File: config.mk
export PLATFORM = ihp-sg13g2
export DESIGN_NAME = iir_bank_flat
export DESIGN_NICKNAME = d
export VERILOG_FILES = /design/src/rtl/iir_bank_if.sv /design/src/rtl/iir_bank.sv /design/src/flat_wrapper.sv
export SDC_FILE = /design/constraint.sdc
export NUM_CORES = 2
export LEC_CHECK = 0
export BUFFER_PORTS_ARGS = -buffer_cell sg13g2_buf_2
export CORE_ASPECT_RATIO = 1.75
export CORE_UTILIZATION = 40
export DETAILED_ROUTE_END_ITERATION = 10
export PLACE_DENSITY = 0.66
export SLEW_MARGIN = 20
export SYNTH_ARGS = -nofsm -noshare
export SYNTH_HDL_FRONTEND = slang
export SYNTH_SLANG_ARGS = --single-unit
File: constraint.sdc
create_clock -name clk -period 11.5 [get_ports clk]
set_input_delay 2.3 -clock clk [delete_from_list [all_inputs] [get_ports clk]]
set_output_delay 2.3 -clock clk [all_outputs]
set_load 0.01 [all_outputs]
File: src/rtl/iir_bank_if.sv
// Sample, coefficient and result signals of the iir_bank filter bank.
// The master is the producer/consumer side; the slave is the bank itself.
interface iir_bank_if #(
  parameter int W = 32
);
  logic         in_valid;
  logic [W-1:0] in_data;
  logic         in_ready;
  logic         cfg_we;
  logic [3:0]   cfg_ch;
  logic [1:0]   cfg_sel;
  logic [31:0]  cfg_data;
  logic         out_valid;
  logic [3:0]   out_ch;
  logic [W-1:0] out_data;

  modport master (
    output in_valid, in_data,
    output cfg_we, cfg_ch, cfg_sel, cfg_data,
    input  in_ready,
    input  out_valid, out_ch, out_data
  );

  modport slave (
    input  in_valid, in_data,
    input  cfg_we, cfg_ch, cfg_sel, cfg_data,
    output in_ready,
    output out_valid, out_ch, out_data
  );
endinterface

File: src/rtl/iir_bank.sv
// Time-multiplexed first-order IIR bank: NCH channels share one MAC and
// filter the same sample stream with per-channel sign-magnitude coefficients.
module iir_bank #(
  parameter int W     = 32,
  parameter int NCH   = 2,
  parameter int FRAC  = 16,
  parameter int AW    = 15,
  parameter int DEPTH = 32768
) (
  input  logic          clk,
  input  logic          rst,
  input  logic          clr,
  iir_bank_if.slave     bus,
  output logic [AW-1:0] src_addr
);
  localparam int ACCW  = W + 34;
  localparam int PW    = W + 32;
  localparam int CW    = (NCH > 1) ? $clog2(NCH) : 1;
  localparam int NSLOT = 1 << CW;
  localparam logic [W-1:0] MAXV = {1'b0, {(W-1){1'b1}}};
  localparam logic [W-1:0] MINV = {1'b1, {(W-1){1'b0}}};

  typedef enum logic [2:0] {IDLE, MAC0, MAC1, MAC2, OUT} state_e;

  state_e                 state_q, state_d;
  logic [3:0]             ch_q, ch_d;
  logic signed [W-1:0]    x_q, x_d;
  logic signed [W-1:0]    x1_q, x1_d;
  logic signed [ACCW-1:0] acc_q, acc_d;
  logic [AW-1:0]          addr_q, addr_d;
  logic [W-1:0]           od_q, od_d;
  logic [3:0]             oc_q, oc_d;
  logic signed [W-1:0]    y1_q [NSLOT];
  logic signed [W-1:0]    y1_d [NSLOT];
  logic [31:0]            a1_q [NSLOT];
  logic [31:0]            a1_d [NSLOT];
  logic [31:0]            b0_q [NSLOT];
  logic [31:0]            b0_d [NSLOT];
  logic [31:0]            b1_q [NSLOT];
  logic [31:0]            b1_d [NSLOT];

  logic [CW-1:0]          idx;
  logic [CW-1:0]          cidx;
  logic signed [31:0]     coef;
  logic signed [W-1:0]    opnd;
  logic signed [PW-1:0]   prod;
  logic signed [ACCW-1:0] sh;
  logic [W-1:0]           sat;
  logic                   rdy;
  logic                   ov;
  logic                   accept;

  function automatic logic signed [31:0] sm2tc(logic [31:0] c);
    logic signed [31:0] m;
    m = $signed({1'b0, c[30:0]});
    return c[31] ? -m : m;
  endfunction

  assign idx  = ch_q[CW-1:0];
  assign cidx = bus.cfg_ch[CW-1:0];
  assign sh   = acc_q >>> FRAC;
  // Result fits only when all bits above the W-bit sign agree with it.
  assign sat  = (&sh[ACCW-1:W-1] || ~|sh[ACCW-1:W-1]) ? sh[W-1:0]
              : (sh[ACCW-1] ? MINV : MAXV);

  assign rdy    = rst && (state_q == IDLE);
  assign accept = bus.in_valid && rdy && !clr;

  always_comb begin
    coef = sm2tc(b0_q[idx]);
    opnd = x_q;
    unique case (state_q)
      MAC1: begin
        coef = sm2tc(b1_q[idx]);
        opnd = x1_q;
      end
      MAC2: begin
        coef = sm2tc(a1_q[idx]);
        opnd = y1_q[idx];
      end
      default: ;
    endcase
    prod = PW'(coef) * PW'(opnd);
  end

  always_comb begin
    state_d = state_q;
    ch_d    = ch_q;
    x_d     = x_q;
    x1_d    = x1_q;
    acc_d   = acc_q;
    addr_d  = addr_q;
    od_d    = od_q;
    oc_d    = oc_q;
    y1_d    = y1_q;
    a1_d    = a1_q;
    b0_d    = b0_q;
    b1_d    = b1_q;
    ov      = 1'b0;

    if (bus.cfg_we && rdy && int'({28'd0, bus.cfg_ch}) < NCH) begin
      unique case (bus.cfg_sel)
        2'd0:    a1_d[cidx] = bus.cfg_data;
        2'd1:    b0_d[cidx] = bus.cfg_data;
        2'd2:    b1_d[cidx] = bus.cfg_data;
        default: ;
      endcase
    end

    unique case (state_q)
      IDLE: begin
        if (accept) begin
          x_d     = bus.in_data;
          acc_d   = '0;
          ch_d    = '0;
          addr_d  = (addr_q == AW'(DEPTH - 1)) ? '0 : addr_q + 1'b1;
          state_d = MAC0;
        end
      end
      MAC0: begin
        acc_d   = acc_q + ACCW'(prod);
        state_d = MAC1;
      end
      MAC1: begin
        acc_d   = acc_q + ACCW'(prod);
        state_d = MAC2;
      end
      MAC2: begin
        acc_d   = acc_q - ACCW'(prod);
        state_d = OUT;
      end
      OUT: begin
        ov        = 1'b1;
        od_d      = sat;
        oc_d      = ch_q;
        y1_d[idx] = sat;
        acc_d     = '0;
        if (ch_q != 4'(NCH - 1)) begin
          ch_d    = ch_q + 1'b1;
          state_d = MAC0;
        end else begin
          x1_d    = x_q;
          state_d = IDLE;
        end
      end
      default: state_d = IDLE;
    endcase

    // Clear drops only filter history; coefficients and address survive.
    if (clr) begin
      state_d = IDLE;
      x1_d    = '0;
      ov      = 1'b0;
      od_d    = od_q;
      oc_d    = oc_q;
      for (int i = 0; i < NSLOT; i++) y1_d[i] = '0;
    end
    if (!rst) ov = 1'b0;
  end

  always_ff @(posedge clk) begin
    if (!rst) begin
      state_q <= IDLE;
      ch_q    <= '0;
      x_q     <= '0;
      x1_q    <= '0;
      acc_q   <= '0;
      addr_q  <= '0;
      od_q    <= '0;
      oc_q    <= '0;
      for (int i = 0; i < NSLOT; i++) begin
        y1_q[i] <= '0;
        a1_q[i] <= '0;
        b0_q[i] <= '0;
        b1_q[i] <= '0;
      end
    end else begin
      state_q <= state_d;
      ch_q    <= ch_d;
      x_q     <= x_d;
      x1_q    <= x1_d;
      acc_q   <= acc_d;
      addr_q  <= addr_d;
      od_q    <= od_d;
      oc_q    <= oc_d;
      y1_q    <= y1_d;
      a1_q    <= a1_d;
      b0_q    <= b0_d;
      b1_q    <= b1_d;
    end
  end

  assign src_addr     = addr_q;
  assign bus.in_ready = rdy;
  assign bus.out_valid = ov;
  assign bus.out_ch   = ov ? ch_q : oc_q;
  assign bus.out_data = ov ? sat : od_q;
endmodule

File: src/flat_wrapper.sv
// flat-port wrapper written by rule: the top's interface ports become plain ports
module iir_bank_flat 
#(
  parameter int W     = 32,
  parameter int NCH   = 2,
  parameter int FRAC  = 16,
  parameter int AW    = 15,
  parameter int DEPTH = 32768
)
  (clk, rst, clr, src_addr, bus_in_valid, bus_in_data, bus_cfg_we, bus_cfg_ch, bus_cfg_sel, bus_cfg_data, bus_in_ready, bus_out_valid, bus_out_ch, bus_out_data);
  iir_bank_if #(.W(W)) bus_i ();
  input  logic clk;
  input  logic rst;
  input  logic clr;
  output logic [AW-1:0] src_addr;
  input wire logic [$bits(bus_i.in_valid)-1:0] bus_in_valid;
  input wire logic [$bits(bus_i.in_data)-1:0] bus_in_data;
  input wire logic [$bits(bus_i.cfg_we)-1:0] bus_cfg_we;
  input wire logic [$bits(bus_i.cfg_ch)-1:0] bus_cfg_ch;
  input wire logic [$bits(bus_i.cfg_sel)-1:0] bus_cfg_sel;
  input wire logic [$bits(bus_i.cfg_data)-1:0] bus_cfg_data;
  output wire logic [$bits(bus_i.in_ready)-1:0] bus_in_ready;
  output wire logic [$bits(bus_i.out_valid)-1:0] bus_out_valid;
  output wire logic [$bits(bus_i.out_ch)-1:0] bus_out_ch;
  output wire logic [$bits(bus_i.out_data)-1:0] bus_out_data;
  assign bus_i.in_valid = bus_in_valid;
  assign bus_i.in_data = bus_in_data;
  assign bus_i.cfg_we = bus_cfg_we;
  assign bus_i.cfg_ch = bus_cfg_ch;
  assign bus_i.cfg_sel = bus_cfg_sel;
  assign bus_i.cfg_data = bus_cfg_data;
  assign bus_in_ready = bus_i.in_ready;
  assign bus_out_valid = bus_i.out_valid;
  assign bus_out_ch = bus_i.out_ch;
  assign bus_out_data = bus_i.out_data;
  iir_bank #(.W(W), .NCH(NCH), .FRAC(FRAC), .AW(AW), .DEPTH(DEPTH)) u_core (.clk(clk), .rst(rst), .clr(clr), .bus(bus_i), .src_addr(src_addr));
endmodule
==> impl_results.md <==
- Largest stage delay on the critical path: 0.42 ns
- R2R Path Start: u_core.state_q[2]$_SDFFE_PP0P_
- Max-fanout violation count: 0
- First-pass DRT Iterations: 5
- Final GP Congestion: 0.7383
- Slowest cell on crit path: dfrbpq_1
- Clk Latency, worst-skew pair: 0.34 ns
- HPWL after DPL: 480.3 mm
- Max Freq: 0.09132 GHz
- Pleak: 16140 nW
- Die outline width: 529.9 µm
- Layout Nets: 15780
- Area leader, netlist: xnor2_1
- Yosys warning count: 1
- Placed Area: 0.1690 mm²
- Buf/Inv on CP: 13
- Internal power: 0.003357 W
- Final ANT Viol Nets: 0
- Top layer in use: Metal5
- WP data required: 11.69 ns
- Clk pwr share: 29.0%
- Placement Setup Slack: -0.3557 ns
- Fin crit period: 10.95 ns
- Worst r2r path cells: 71
- Mapped Cells: 15290
- I/O pins: 128
- Mean Syn Cell Area: 11.21 µm²
- Status: finished, final reports clean
- Number of antenna violations at the first check in global routing: 8
- CP arrival: 11.14 ns
- Routed wl Metal3: about 180 mm
- GRT Total Usage: between 10% and 20%
- Chip Height: 901.1 µm
- Peak VDD IR: 2.232 mV
- Final Core Density: 41.21%
- Share of power burned in registers: 46.3%
- Least-Margin Pin Slew: around 0.89 ns
- GRT overflow: 0
- Register area share after synthesis: 12.69%
- Via count of the first global-routing pass: roughly 93000
- Final worst-path cycle share: ~95%
- First-pass GRT wire length: 774.1 mm
- Final wirelength: 556.1 mm
- Kind of start point of the critical path: flip-flop
- DRC errors left: 0
- Setup-failing EPs final: 0
- Flop and latch count out of synthesis: 444
- Share of layout cells above drive strength 1: 4.776%
- Std cell rows: 228
- IO buf count: 127
- Synth Cell Area: 0.1715 mm²
- MaxCap Viol Count: 0
- Critical Path Source: u_core.state_q[2]$_SDFFE_PP0P_
- Layout Skew: 0.02369 ns
- Switch Pwr: around 0.0013 W
- CTS clock-pin slew for the worst setup and hold paths: 0.03 ns
- Synth top area share: ~14%
- Number of vias in the routed layout: 110500
- Cell area power density: 26.59 mW/mm²
- CP max FO: 8
- Largest net degree at the start of global routing: 9
- Post-synth top cells: nand2_1, xnor2_1, nor2_1, a21oi_1, buf_1
- Logic pwr share: 24.7%
- Max transition margin: between 60 and 70%
- Reg2Reg Capture Point: u_core.acc_q[65]$_SDFFE_PN0P_
- Tap Cells: 0
- Initial Utilization: 40.24%
- Total power: 0.004669 W
- Design Area, Final: 0.1756 mm²
- Core area: 0.4261 mm²
- Cell family with most CP delay: compound AO/OA/AOI/OAI gates
- Slew Viols, Final: 0
- Crit Path Category: reg -> reg
- Most frequent CP cell: o21ai_1
- CP endpoint: u_core.acc_q[65]$_SDFFE_PN0P_
- Final hold slack: a little under 0.3 ns
- Hold Fails Final Rpt: 0
- Sw frac: between 20 and 30%
- Distinct cells, synth: 43
- Largest cells by area after synthesis: xnor2_1, dfrbpq_1, a21oi_1
- Vias/cell: 7.039
- Htree depth: 3
- Crit. path cell count: 71
- CTS max path bufs: 3
- Worst setup margin: 0.5498 ns
- Metal4 WL: 127.9 mm
- Clock root buffer: buf_16
- Metal2 Wirelength: 248.4 mm
- Area Growth Syn to Fin: 2.422%
- Worst Hold Class: reg -> reg
- CTS tree: done
- DR iter-0 viols: 12230
- Die area: 0.4775 mm²
- WL/cell: 35.41 µm
- R2R Setup Slk: 0.55 ns
- Clk sinks: 444
- Main synth FF type: dfrbpq_1
- Setup crit end kind: flip-flop
- Number of clock buffers inserted by TritonCTS: 65
[logic make-up after synthesis]
| group | after synthesis | share of synthesized area, % |
|---|---|---|
| buffers and inverters | 2546 | 12.66 |
| other | 1 | 0.004233 |
| muxes | 416 | 4.426 |
| xor gates and xnor gates | 2212 | 18.73 |
| and+or+nand+nor | 5886 | 29.29 |
| AOI/OAI and AO/OA | 3784 | 22.20 |
| DFF | 444 | 12.69 |
[cell type report]
class	count	area, µm²
Timing Repair Buffer	2046	17030
Fill cell	28250	250500
Inverter	404	2206
Clock inverter	1	5.443
Multi-Input combinational cell	12300	128400
Tie cell	444	3222
Antenna cell	1	5.443
Clock buffer	66	2972
Sequential cell	444	21750
[placed cells by master, fill, tap and decap left out, drive strengths merged, types with 122 or more instances in the layout]
| master | count |
|---|---|
| dfrbpq | 444 |
| a22oi | 280 |
| nand2b | 313 |
| nor2 | 1523 |
| nand3 | 461 |
| tiehi | 444 |
| mux2 | 414 |
| xor2 | 522 |
| or2 | 211 |
| a21o | 504 |
| nand4 | 198 |
| o21ai | 1288 |
| and3 | 122 |
| buf | 2112 |
| xnor2 | 1690 |
| nand2 | 1695 |
| nor3 | 292 |
| and2 | 450 |
| a221oi | 227 |
| inv | 405 |
| a21oi | 1485 |
| nor2b | 216 |
[how the worst min path moves through the flow]
stage / slack (ns) / cells past startpoint / endpoint / start
finish: 0.29 / 2 / u_core.x1_q[25]$_SDFFE_PP0P_ / u_core.x1_q[25]$_SDFFE_PP0P_
floorplan: 0.28 / 2 / u_core.x1_q[0]$_SDFFE_PP0P_ / u_core.x1_q[0]$_SDFFE_PP0P_
global route: 0.31 / 2 / u_core.x1_q[25]$_SDFFE_PP0P_ / u_core.x1_q[25]$_SDFFE_PP0P_
CTS: 0.30 / 2 / u_core.x1_q[8]$_SDFFE_PP0P_ / u_core.x1_q[8]$_SDFFE_PP0P_
global placement: 0.29 / 2 / u_core.x1_q[26]$_SDFFE_PP0P_ / u_core.x1_q[26]$_SDFFE_PP0P_
detailed placement: 0.29 / 2 / u_core.x1_q[21]$_SDFFE_PP0P_ / u_core.x1_q[21]$_SDFFE_PP0P_
[metrics by stage]
step / std cells / setup TNS, ns
detailed placement: 15320 / -1.515
global route: 15700 / -0.08524
CTS: 15400 / 0
global placement: 15310 / 0
floorplan: 15730 / 0
finish: 15700 / 0
[worst reg2reg max path: cells and delay by family (launching register included)]
kind | cells | stage delay (ns)
AND/OR/NAND/NOR | 20 | 3.15
flip-flops | 1 | 0.42
XOR/XNOR | 13 | 2.09
AO/OA/AOI/OAI | 24 | 3.22
multiplexers | 1 | 0.11
buffers and inverters | 13 | 1.84
[layer usage]
metal,up-vias,global-route usage [%]
Metal1,51300,-
Metal2,50480,36.52
Metal4,385,6.990
Metal3,8371,16.30
Metal5,-,0.01631
[power groups by stage]
stage / combinational [W] / sequential, W / clock (W)
2_1_floorplan: 0.000799 / 0.00215 / 0
3_3_place_gp: 0.00111 / 0.00218 / 0
3_5_place_dp: 0.00112 / 0.00218 / 0
4_1_cts: 0.00113 / 0.00216 / 0.00134
5_1_grt: 0.00126 / 0.00216 / 0.00140
6_report: 0.00115 / 0.00216 / 0.00136
[registers in the layout, summed over array words and instances, names as in the netlist]
register / flops
u_core.state_q: 3
u_core.a1_q: 64
u_core.acc_q: 66
u_core.oc_q: 4
u_core.x_q: 32
u_core.od_q: 32
u_core.b0_q: 64
u_core.y1_q: 64
u_core.x1_q: 32
u_core.ch_q: 4
u_core.src_addr: 15
u_core.b1_q: 64
[what timing repair did]
action                                  CTS  global route
setup buffers                            22           299
endpoints found under the setup margin    7            14
pin swaps                                 9           189
hold endpoints to repair                  0             0
hold buffers                              0             0
gates resized for setup                   1           141
No activity file was read; power rests on OpenSTA's default activity.
